**config.mk**
```make
export PLATFORM = asap7
export DESIGN_NAME = rr_mux_arbiter
export DESIGN_NICKNAME = d
export VERILOG_FILES = /design/src/rtl/rr_mux_arbiter.sv
export SDC_FILE = /design/constraint.sdc
export NUM_CORES = 1
export LEC_CHECK = 0
export ABC_AREA = 0
export BUFFER_PORTS_ARGS = -buffer_cell BUFx3_ASAP7_75t_R
export CORE_MARGIN = 0.75
export CORE_UTILIZATION = 45
export CORNER = TC
export DETAILED_ROUTE_END_ITERATION = 10
export MAX_ROUTING_LAYER = M5
export PLACE_DENSITY = 0.81
export SLEW_MARGIN = 10
export SYNTH_ARGS = -nofsm -noshare
export SYNTH_HDL_FRONTEND = slang
export SYNTH_SLANG_ARGS = --single-unit
```
**constraint.sdc**
```tcl
# times in ps, capacitances in fF
create_clock -name clk -period 320 [get_ports clk]
set_input_delay 64 -clock clk [delete_from_list [all_inputs] [get_ports clk]]
set_output_delay 64 -clock clk [all_outputs]
set_load 0.5 [all_outputs]
```
**src/rtl/rr_mux_arbiter.sv**
```systemverilog
// Round-robin arbiter sharing one 4:1 data mux between four requesters.
// Grants and mux selects are registered. y is a purely combinational mux
// steered by the registered select. A burst limit forces a handoff when
// another requester is waiting.
module rr_mux_arbiter #(
    parameter int unsigned WIDTH     = 8,
    parameter int unsigned MAX_BURST = 4
) (
    input  logic             clk,
    input  logic             rst_n,
    input  logic [3:0]       req,
    input  logic [WIDTH-1:0] i0,
    input  logic [WIDTH-1:0] i1,
    input  logic [WIDTH-1:0] i2,
    input  logic [WIDTH-1:0] i3,
    output logic [3:0]       gnt,
    output logic             s1,
    output logic             s0,
    output logic [WIDTH-1:0] y,
    output logic             y_valid,
    output logic             busy
);

    localparam int unsigned   CntW   = $clog2(MAX_BURST + 1);
    localparam logic [CntW-1:0] MaxCnt = CntW'(MAX_BURST);
    localparam logic [CntW-1:0] OneCnt = CntW'(1);

    localparam logic [0:0] StIdle  = 1'b0;
    localparam logic [0:0] StGrant = 1'b1;

    logic [0:0]      state_q, state_d;
    logic [3:0]      gnt_q,   gnt_d;
    logic [1:0]      sel_q,   sel_d;
    logic [1:0]      last_q,  last_d;
    logic [CntW-1:0] cnt_q,   cnt_d;

    logic [3:0] others;
    logic [2:0] pick_all;
    logic [2:0] pick_oth;

    // Returns {found, index} of the first set bit at or after ptr+1, wrapping.
    function automatic logic [2:0] rr_pick(input logic [3:0] mask, input logic [1:0] ptr);
        logic       found;
        logic [1:0] idx;
        logic [1:0] cand;
        found = 1'b0;
        idx   = 2'd0;
        for (int k = 1; k <= 4; k++) begin
            cand = ptr + 2'(k);
            if (!found && mask[cand]) begin
                found = 1'b1;
                idx   = cand;
            end
        end
        return {found, idx};
    endfunction

    // Next-state: pick winners and apply the keep / handoff / release rules.
    always_comb begin
        state_d  = state_q;
        gnt_d    = gnt_q;
        sel_d    = sel_q;
        last_d   = last_q;
        cnt_d    = cnt_q;
        // Everyone requesting except the current holder.
        others   = req & ~gnt_q;
        pick_all = rr_pick(req, last_q);
        pick_oth = rr_pick(others, last_q);

        case (state_q)
            StIdle: begin
                if (pick_all[2]) begin
                    state_d = StGrant;
                    gnt_d   = 4'b0001 << pick_all[1:0];
                    sel_d   = pick_all[1:0];
                    last_d  = pick_all[1:0];
                    cnt_d   = OneCnt;
                end
            end
            StGrant: begin
                if (req[sel_q] && ((cnt_q < MaxCnt) || (others == 4'b0000))) begin
                    // Keep the grant; the counter saturates at the limit.
                    if (cnt_q != MaxCnt) begin
                        cnt_d = cnt_q + OneCnt;
                    end
                end else if (pick_oth[2]) begin
                    // Burst expiry or early release: hand off with no idle bubble.
                    gnt_d  = 4'b0001 << pick_oth[1:0];
                    sel_d  = pick_oth[1:0];
                    last_d = pick_oth[1:0];
                    cnt_d  = OneCnt;
                end else begin
                    // Nobody left; the select keeps its last value.
                    state_d = StIdle;
                    gnt_d   = 4'b0000;
                end
            end
            default: begin
                state_d = StIdle;
                gnt_d   = 4'b0000;
            end
        endcase
    end

    // State registers with asynchronous active-low reset.
    always_ff @(posedge clk or negedge rst_n) begin
        if (!rst_n) begin
            state_q <= StIdle;
            gnt_q   <= 4'b0000;
            sel_q   <= 2'd0;
            last_q  <= 2'd3;
            cnt_q   <= '0;
        end else begin
            state_q <= state_d;
            gnt_q   <= gnt_d;
            sel_q   <= sel_d;
            last_q  <= last_d;
            cnt_q   <= cnt_d;
        end
    end

    // Data mux steered by the registered select; no storage on the data path.
    always_comb begin
        y = i0;
        case (sel_q)
            2'd0:    y = i0;
            2'd1:    y = i1;
            2'd2:    y = i2;
            2'd3:    y = i3;
            default: y = i0;
        endcase
    end

    assign gnt     = gnt_q;
    assign s1      = sel_q[1];
    assign s0      = sel_q[0];
    assign y_valid = |gnt_q;
    assign busy    = (state_q == StGrant);

endmodule

```
Word-level counts from Yosys, hierarchy flattened
Index checks and enable logic that the tools add are counted.
{ "word_totals": {"in_bits": 38, "reg_bits": 12} }
{ "op_classes": {"reduce_logical": 20, "add_sub_neg": 4, "n_eq_ne": 9, "muxes": 52, "n_lt_le_gt_ge": 6, "shift": 2, "bitwise_logic": 3} }
{ "op_table": {"columns": ["cell", "count"], "rows": [
  ["8-bit case mux with 4 select lines", 1],
  ["2-bit two-way mux", 11],
  ["1-bit two-way mux", 20],
  ["1-bit binary-select mux with 2-bit select", 9],
  ["2-bit by 3-bit < comparator with 1-bit output, second input constant", 5],
  ["3-bit two-way mux", 4],
  ["4-bit two-way mux", 3],
  ["4-bit case mux with 2 select lines", 1],
  ["1-bit by 2-bit << shifter with 4-bit output, first input constant", 2],
  ["1-bit logical AND", 7],
  ["1-bit zero test", 6],
  ["3-bit case mux with 2 select lines", 1],
  ["3-bit AND reduction", 2],
  ["2-bit adder, second input constant", 2],
  ["4-bit AND", 1],
  ["2-bit equality test, second input constant", 2],
  ["4-bit zero test", 1],
  ["2-bit != test, second input constant", 2],
  ["4-bit NOT", 1],
  ["2-bit case mux with 2 select lines", 1],
  ["4-bit OR reduction", 1],
  ["3-bit by 1-bit adder with 3-bit output, second input constant", 1],
  ["3-bit < comparator, second input constant", 1],
  ["3-bit by 1-bit != test with 1-bit output, second input constant", 1],
  ["10 further kinds", 10]
]} }

Logic depth before layout (Yosys ltp)
Gate-level depths: netlist (run 1).
{ "depth": {"word_depth": 18, "mapped_depth": 8, "mapped_depth_nobuf": 6} }

Worst setup path before layout (run 1)
No wires, ideal clock.
{ "synth_path": {"path_type": "reg2out", "from": "register sel_q[0]", "to": "output y[1]", "slack_ps": 30.4, "path_stages_with_launch": 7, "arrival_ps": 225.6, "path_cell_list": "DFFASRHQNx1 BUFx2 INVx1 BUFx2 AO21x1 OR2x2 OA21x2"} }
{ "synth_via": {"elab_chain_len": 2, "elab_cells_between_ends": 5} }
{ "synth_rtl": {"columns": ["element", "line", "source"], "rows": [
  ["from (decl)", "33", "logic [1:0] sel_q, sel_d;"],
  ["from (signal assigned)", "116", "sel_q <= sel_d;"],
  ["2-bit equality test (tied with other cells)", "125", "case (sel_q)"],
  ["8-bit case mux with 4 select lines *", "125", null],
  ["to (decl)", "19", "output logic [WIDTH-1:0] y,"]
]} }
Mark *: on every way between the ends. The rest lies on a longest branch, timed or not.

Worst setup path in the final report (run 1)
{ "layout_path": {"from": "register sel_q[0]", "to": "output y[7]"} }
Same word-level chain as after synthesis.

==> results of run 1 <==
timing repair:
item,CTS,global route
resized for setup,0,5
hold endpoints to repair,0,0
hold buffers,0,0
pin swaps,0,3
setup buffers,2,0
cloned,0,0
setup endpoints to repair,8,8
critical path: stages (launching register included):
cell         delay, ps
DFFASRHQNx1         67
BUFx3               27
BUFx6f              20
AND2x4              18
AO21x1              20
OR2x2               22
OA21x2              17
BUFx3               17
per-layer routing:
metal  track usage  wire, um
M7               -         0
M4         0.02790        54
M5         0.01829        16
M6               -         0
M2          0.1877       166
M3          0.1753       216
area by class of cell:
cell class | count | area, um^2
Fill cell | 261 | 15.83
Multi-Input combinational cell | 130 | 13.15
Tap cell | 48 | 1.400
Tie cell | 12 | 0.5249
Inverter | 18 | 0.8602
Sequential cell | 12 | 4.549
Clock buffer | 3 | 0.2187
Timing Repair Buffer | 69 | 6.153
synth_stat cells:
cell type and instances:
AND2x2 20, AND2x4 1, AND3x1 3, AND4x1 3, AND5x1 1, AO21x1 26
AO21x2 1, AO221x1 5, AO22x2 2, AO32x1 2, AOI21x1 8, AOI22x1 2
BUFx2 4, BUFx3 3, BUFx6f 6, DFFASRHQNx1 12, INVx1 15, INVx2 2
INVx4 1, NAND2x1 8, NAND3x1 2, NOR2x1 4, OA211x2 4, OA21x2 13
OA22x2 1, OAI21x1 2, OR2x2 9, OR3x1 9, OR4x1 3, OR5x1 1
TIEHIx1 1
power by group through the flow:
stage / Clock [mW] / Combinational, mW / Sequential, mW
after global placement: 0 / 0.455 / 0.109
after floorplan: 0 / 0.362 / 0.102
after detailed placement: 0 / 0.458 / 0.110
final: 0.0225 / 0.474 / 0.106
after global routing: 0.0246 / 0.499 / 0.109
after CTS: 0.0231 / 0.469 / 0.106
per-stage QoR:
stage	utilization	instance area [um^2]	power [mW]
finish	0.6291	26.86	0.6032
global route	0.6291	26.86	0.6322
CTS	0.6236	26.62	0.5980
detailed placement	0.6130	26.17	0.5671
global placement	0.6130	26.17	0.5640
floorplan	-	20.34	0.4648
cell usage in the layout, fill, tap and decap left out, drive strengths merged, types with 3 or more instances in the layout:
master,synthesis,layout
BUF,13,72
AO21,27,27
AND2,21,21
INV,18,18
OA21,13,13
DFFASRHQN,12,12
TIEHI,1,12
OR2,9,9
OR3,9,9
NAND2,8,8
AOI21,8,8
AO221,5,5
NOR2,4,4
OA211,4,4
OR4,3,3
AND4,3,3
AND3,3,3
kinds of logic after synthesis:
family	synth area share
buffers and inverters	0.1153
and+or+nand+nor	0.2996
AOI/OAI and AO/OA	0.3539
DFF	0.2291
other	0.002203
how the worst max path moves through the flow:
stage | start | end | slack [ps]
detailed placement | req[1] | last_q[1]$_DFFE_PN1P_ | 10
finish | sel_q[0]$_DFFE_PN0P_ | y[7] | 8
CTS | sel_q[0]$_DFFE_PN0P_ | y[5] | 3
global placement | req[1] | gnt[2]$_DFFE_PN0P_ | 12
floorplan | sel_q[0]$_DFFE_PN0P_ | y[1] | 30
global route | sel_q[0]$_DFFE_PN0P_ | y[1] | -3
state kept, by name, summed over array words and instances, names as in the netlist:
name    flops
gnt         4
cnt_q       3
last_q      2
sel_q       2
busy        1
==> impl_metrics.py, run 1 <==
metrics = {
    "status": {
        "status": "finished, final reports clean",
    },
    "logic_synthesis": {
        "yosys.area.top_type": "DFFASRHQNx1",
        "synthCells": 174,
        "seq_area_frac_synth": 0.2291,
        "synthTopCellsByArea": "DFFASRHQNx1 (23%), AO21x1 (11%), AND2x2 (8.8%), OA21x2 (6.7%), AOI21x1 (4.7%)",
        "syn_avg_cell_area_um2": 0.1141,
        "synth_warnings": 1,
        "synth_top_area_share": 0.2291,
        "synth.distinct_cells": 31,
        "syn-cell-area_um2": 19.86,
        "ys_ff_latch": 12,
    },
    "die": {
        "die_area_um2": 66.29,
        "io_pins": 54,
        "core_area_um2": 42.69,
        "die_w_um": 8.142,
        "row_count": 24,
        "die_y_um": 8.142,
        "start_util": 0.4652,
    },
    "power_and_ir_drop": {
        "switching_share": 0.4008,
        "power.switching_mw": 0.2418,
        "p_per_area_nw_per_um2": 22460,
        "leakage_nw": 21.63,
        "p_seq_frac": 0.176,
        "pwr-share-comb": 0.786,
        "peakVddDrop_mv": 4.456,
        "p_int_mw": 0.3614,
        "clock_power_share": 0.037,
    },
    "drt": {
        "vias": 1854,
        "drt_iter0_markers": 45,
        "drt_first_pass_iters": 4,
        "vias_per_cell": 6.349,
        "detail-route-antenna-nets": 0,
        "wl_um": 454,
        "drc": 0,
        "wl_per_cell_um": 1.555,
    },
    "sta": {
        "setup_ws_ps": 7.506,
        "hold_violations": 0,
        "tightest_slew_ps": 70.82,
        "finalMaxSlewViolations": 0,
        "period_needed_ps": 312.5,
        "hold_slack_ps": 16.27,
        "finalSetupTns_ps": 0,
        "slew_headroom": 0.7787,
        "max_freq_ghz": 3.200,
        "period_share": 0.9765,
        "finalSetupViolations": 0,
        "rsz0062_at_grt": "yes",
        "finClkSkew_ps": 2.893,
    },
    "place": {
        "hpwl_um": 362.1,
        "dpl_worst_slack_ps": 9.882,
        "dp.cells": 287,
        "port-buffer-count": 53,
        "gp_congestion": 0.6113,
    },
    "clocking": {
        "cts_tree": "done",
        "numCtsBuffers": 3,
        "clkTransAtPathRegs_ps": 20,
        "cts_buffer_depth": 2,
        "insertion_delay_ps": 40,
        "clock-sinks": 12,
        "clock-root-buffer": "BUFx2",
        "htreeDepth": 1,
    },
    "critical_path": {
        "endpoint_kind": "output port",
        "crit_type": "reg -> out",
        "cp_max_fo": 7,
        "cp.required_ps": 256,
        "reg2regPathDepth": 8,
        "r2r_start": "last_q[0]$_DFFE_PN1P_",
        "rr_endpoint": "sel_q[1]$_DFFE_PN0P_",
        "ff2ff_setup_slack_ps": 19,
        "cp_data_arrival_time_ps": 248,
        "critPathLaunchType": "flip-flop",
    },
    "final_layout": {
        "drive_above_1_share": 0.5164,
        "fin_cells": 292,
        "area_growth_pct": 35.24,
        "nets": 284,
        "diodes": 0,
    },
    "min_path": {
        "hp-class": "in -> async",
    },
    "grt": {
        "grt_pass1_wl_um": 752,
        "grt_max_degree": 18,
        "grt-ovfl-total": 0,
        "grt_pass1_vias": 1785,
        "track_usage": 0.1102,
    },
    "run": {
        "cap_violations": 0,
    },
}
(Power assumes the default switching activity.)
==> inputs of run 2 (changes only) <==
- PLACE_DENSITY: 0.81 -> not set
- PLACE_DENSITY_LB_ADDON: not set -> 0.15
==> impl_metrics.py, run 2 (synthesis gave the netlist of run 1 again) <==
metrics = {
    "critical_path": {
        "crit_buf_inv": 2,
        "cp_max_fo": 6,
        "critPathLaunchType": "flip-flop",
        "cp_data_arrival_time_ps": 248,
        "crit_top_cell": "BUFx3",
        "path_cells": "BUFx3 > AND2x4 > AO21x1 > OR2x2 > OA21x2 > BUFx3",
        "critPathMaxStageDelay_ps": 76,
        "cp_top_family": "flip-flops",
        "endpoint_kind": "output port",
        "crit_type": "reg -> out",
        "slowest_stage": "DFFASRHQNx1",
        "cp.required_ps": 256,
    },
    "clocking": {
        "clkTransAtPathRegs_ps": 23,
        "cts_hold_buffers": 0,
        "htreeDepth": 1,
        "clock-root-buffer": "BUFx2",
        "cts_buffer_depth": 2,
        "clock-sinks": 12,
        "numCtsBuffers": 3,
        "insertion_delay_ps": 41,
        "cts_tree": "done",
    },
    "die": {
        "die_area_um2": 66.29,
        "row_count": 24,
        "core_area_um2": 42.69,
        "die_y_um": 8.142,
        "start_util": 0.4652,
        "die_w_um": 8.142,
        "io_pins": 54,
    },
    "sta": {
        "finClkSkew_ps": 2.507,
        "finalSetupViolations": 0,
        "max_freq_ghz": 3.204,
        "hold_violations": 0,
        "setup_ws_ps": 7.852,
        "finalMaxSlewViolations": 0,
        "slew_headroom": 0.7835,
        "period_needed_ps": 312.1,
        "tightest_slew_ps": 69.28,
        "period_share": 0.9755,
        "rsz0062_at_grt": "yes",
    },
    "drt": {
        "drt_iter0_markers": 53,
        "wl_per_cell_um": 1.549,
        "dr_wl_m4_um": 51,
        "vias_per_cell": 6.406,
        "drt_first_pass_iters": 4,
        "drc": 0,
        "wl_um": 454,
        "wl_m3_um": 201,
        "wirelength_m2_um": 185,
        "highest_layer": "M5",
        "vias": 1877,
        "detail-route-antenna-nets": 0,
    },
    "final_layout": {
        "fin_cells": 293,
        "drive_above_1_share": 0.5224,
        "final_common_cell": "BUFx3",
        "fill_cells": 273,
        "nets": 284,
        "diodes": 0,
        "layout_common_cells": "BUFx3 (66), AO21x1 (26), AND2x2 (19)",
        "area_growth_pct": 35.90,
        "largest_register_ffs": 4,
    },
    "place": {
        "hpwl_um": 373,
        "port-buffer-count": 53,
        "dpl_worst_slack_ps": 11.73,
        "gp_congestion": 0.5878,
        "dp.cells": 287,
    },
    "status": {
        "status": "finished, final reports clean",
    },
    "run": {
        "cap_violations": 0,
    },
    "grt": {
        "grt_pass1_vias": 1688,
        "grt_pass1_wl_um": 759,
        "track_usage": 0.1128,
        "grt-ovfl-total": 0,
        "grt_max_degree": 13,
    },
    "min_path": {
        "hp-class": "in -> async",
    },
    "power_and_ir_drop": {
        "peakVddDrop_mv": 4.454,
        "p_per_area_nw_per_um2": 22800,
        "leakage_nw": 21.80,
    },
}
-- run 2: changes by cell type in the layout (fill, tap and decap cells not counted) --
| cell | previous run | this run |
|---|---|---|
| AND2x2 | 17 | 19 |
| AND2x4 | 4 | 2 |
| BUFx3 | 67 | 66 |
| BUFx6f | 2 | 3 |
| BUFx8 | 0 | 1 |
| OR3x1 | 9 | 8 |
| OR3x2 | 0 | 1 |
-- run 2: worst paths after layout --
check,from,end,slack [ps],cells after the start
worst max-delay path,sel_q[0]$_DFFE_PN0P_,y[1],8,6
worst min-delay path,rst_n,gnt[3]$_DFFE_PN0P_,15,1
max in group asynchronous,rst_n,last_q[1]$_DFFE_PN1P_,273,1
min in group clk,cnt_q[1]$_DFFE_PN0P_,cnt_q[1]$_DFFE_PN0P_,60,1
worst min register to register,cnt_q[1]$_DFFE_PN0P_,cnt_q[1]$_DFFE_PN0P_,60,1
worst max register to register,last_q[0]$_DFFE_PN1P_,sel_q[1]$_DFFE_PN0P_,13,7
-- run 2: metrics by stage --
step                hold slack [ps]  TNS (ps)  cell area (um^2)  total power, mW    util
floorplan                     37.33         0             20.34           0.4648       -
global placement              60.95         0             26.23           0.5678  0.6144
detailed placement            61.56         0             26.23           0.5688  0.6144
CTS                           14.25         0             26.71           0.6068  0.6257
global route                  12.59   -0.8616             26.99           0.6448  0.6322
finish                        14.65         0             26.99           0.6154  0.6322
-- run 2: layout make-up --
cell class / count / area [um^2] / share of cell area
Multi-Input combinational cell: 130 / 13.05 / 0.4835
Timing Repair Buffer: 69 / 6.211 / 0.2301
Sequential cell: 12 / 4.549 / 0.1686
Tap cell: 48 / 1.400 / 0.05186
Inverter: 18 / 0.8602 / 0.03187
Tie cell: 12 / 0.5249 / 0.01945
Clock buffer: 4 / 0.3937 / 0.01459
-- run 2: routing by layer --
metal  GRT usage  up-vias
M1             -      740
M2        0.2203      975
M3        0.1560      133
M4       0.01922       29
M5       0.02743        0
M6             -        0
M7             -        -
-- run 2: report_power, final --
group	switching (mW)	internal, mW	total (mW)
combinational	0.203	0.272	0.475
clock	0.0149	0.0200	0.0349
sequential	0.0236	0.0817	0.105
total	0.242	0.373	0.615
-- run 2: what timing repair did --
action                                  4_1_cts  5_1_grt
resized for setup                             0        4
pin swaps                                     0        2
endpoints found under the setup margin        8        5
setup buffers                                 1        1
==> inputs of run 3 (changes only) <==
- clock period: 320 -> 297 ps (I/O delays scaled with it)
==> impl_metrics.py, run 3 (synthesis gave the netlist of run 1 again) <==
metrics = {
    "sta": {
        "max_freq_ghz": 3.278,
        "finalSetupTns_ps": -59.77,
        "rsz0062_at_grt": "yes",
        "finalMaxSlewViolations": 0,
        "period_needed_ps": 305.1,
        "finalSetupViolations": 10,
        "setup_ws_ps": -8.089,
        "hold_violations": 0,
        "slew_headroom": 0.8216,
        "period_share": 1.027,
        "tightest_slew_ps": 57.10,
        "finClkSkew_ps": 3.602,
    },
    "place": {
        "dp.cells": 294,
        "hpwl_um": 381.2,
        "port-buffer-count": 53,
        "dpl_cell_area_um2": 26.84,
        "gp_congestion": 0.5830,
    },
    "drt": {
        "drc": 0,
        "drt_iter0_markers": 28,
        "vias": 1884,
        "wl_um": 482,
        "drt_first_pass_iters": 2,
        "wl_per_cell_um": 1.596,
        "wirelength_m2_um": 191,
        "wl_m3_um": 230,
        "vias_per_cell": 6.238,
        "dr_wl_m4_um": 38,
        "detail-route-antenna-nets": 0,
    },
    "clocking": {
        "clkTransAtPathRegs_ps": 25,
        "cts_hold_buffers": 0,
        "clock-root-buffer": "BUFx2",
        "cts_tree": "done",
        "htreeDepth": 1,
        "clock-sinks": 12,
        "numCtsBuffers": 3,
        "insertion_delay_ps": 42,
        "cts_buffer_depth": 2,
    },
    "die": {
        "io_pins": 54,
        "start_util": 0.4652,
        "die_y_um": 8.142,
        "core_area_um2": 42.69,
        "die_w_um": 8.142,
        "row_count": 24,
        "die_area_um2": 66.29,
    },
    "power_and_ir_drop": {
        "p_per_area_nw_per_um2": 25020,
        "peakVddDrop_mv": 4.654,
        "leakage_nw": 23.20,
        "total_power_mw": 0.6979,
    },
    "grt": {
        "grt_pass1_vias": 1842,
        "grt_max_degree": 14,
        "track_usage": 0.1179,
        "grt_pass1_wl_um": 790,
        "grt-ovfl-total": 0,
    },
    "final_layout": {
        "area_growth_pct": 40.45,
        "fin_cells": 302,
        "nets": 293,
        "final_common_cell": "BUFx3",
        "largest_register_ffs": 4,
        "layout_common_cells": "BUFx3 (73), AO21x1 (26), AND2x2 (20)",
        "diodes": 0,
        "final_area_um2": 27.89,
        "drive_above_1_share": 0.5472,
    },
    "critical_path": {
        "cp.required_ps": 238,
        "cp_data_arrival_time_ps": 246,
        "endpoint_kind": "output port",
        "crit_type": "reg -> out",
        "critPathLaunchType": "flip-flop",
        "cp_max_fo": 5,
    },
    "status": {
        "status": "finished, violations left",
        "violations": "setup timing",
    },
    "run": {
        "cap_violations": 0,
    },
    "min_path": {
        "hp-class": "in -> async",
    },
}
[run 3: changes by cell type in the layout (fill, tap and decap cells not counted), sizes merged]
cell and delta:
BUF +9
[run 3: layout make-up]
class	count	area (um^2)
clock buffer	4	0.3937
tie	12	0.5249
sequential	12	4.549
timing repair buffer	78	7.086
fill	267	14.80
inverter	18	0.8748
tap	48	1.400
multi-input combinational	130	13.06
[run 3: layer usage]
metal | track usage | vias up | share of wire
M1 | - | 758 | -
M2 | 0.2063 | 985 | 0.40
M3 | 0.1820 | 110 | 0.48
M4 | 0.01922 | 31 | 0.079
M5 | 0.03201 | 0 | 0.046
M6 | - | 0 | 0
M7 | - | - | 0
[run 3: what timing repair did]
| action | CTS | global route |
|---|---|---|
| setup buffers | 3 | 1 |
| pin swaps | 6 | 6 |
| resized for setup | 4 | 3 |
| setup endpoints to repair | 10 | 14 |
[run 3: worst paths after layout]
kind	from	end	slack, ps	cells past startpoint
max in group asynchronous	rst_n	last_q[1]$_DFFE_PN1P_	251	1
max reg2reg	sel_q[0]$_DFFE_PN0P_	cnt_q[1]$_DFFE_PN0P_	-0.9	8
min in group clk	cnt_q[1]$_DFFE_PN0P_	cnt_q[1]$_DFFE_PN0P_	59	1
max	sel_q[0]$_DFFE_PN0P_	y[2]	-8	6
min	rst_n	gnt[1]$_DFFE_PN0P_	9	1
min reg2reg	cnt_q[1]$_DFFE_PN0P_	cnt_q[1]$_DFFE_PN0P_	59	1
[run 3: critical path, stage by stage, from the launching register on]
cell	delay, ps
DFFASRHQNx1	75
BUFx3	31
AND2x2	21
AO21x1	21
OR2x2	23
OA21x2	17
BUFx3	17
[run 3: per-stage QoR]
step	setup WS, ps	utilization	hold WS (ps)
floorplan	10.49	-	32.73
global placement	-0.7229	0.6288	59.98
detailed placement	-2.696	0.6288	60.21
CTS	-9.286	0.6475	9.367
global route	-17.96	0.6533	9.088
finish	-8.089	0.6533	8.972
[run 3: power by group]
part | total, mW | internal, mW | switching, mW
registers | 0.116 | 0.0880 | 0.0277
logic | 0.544 | 0.314 | 0.230
clock network | 0.0384 | 0.0216 | 0.0169
total | 0.698 | 0.424 | 0.274
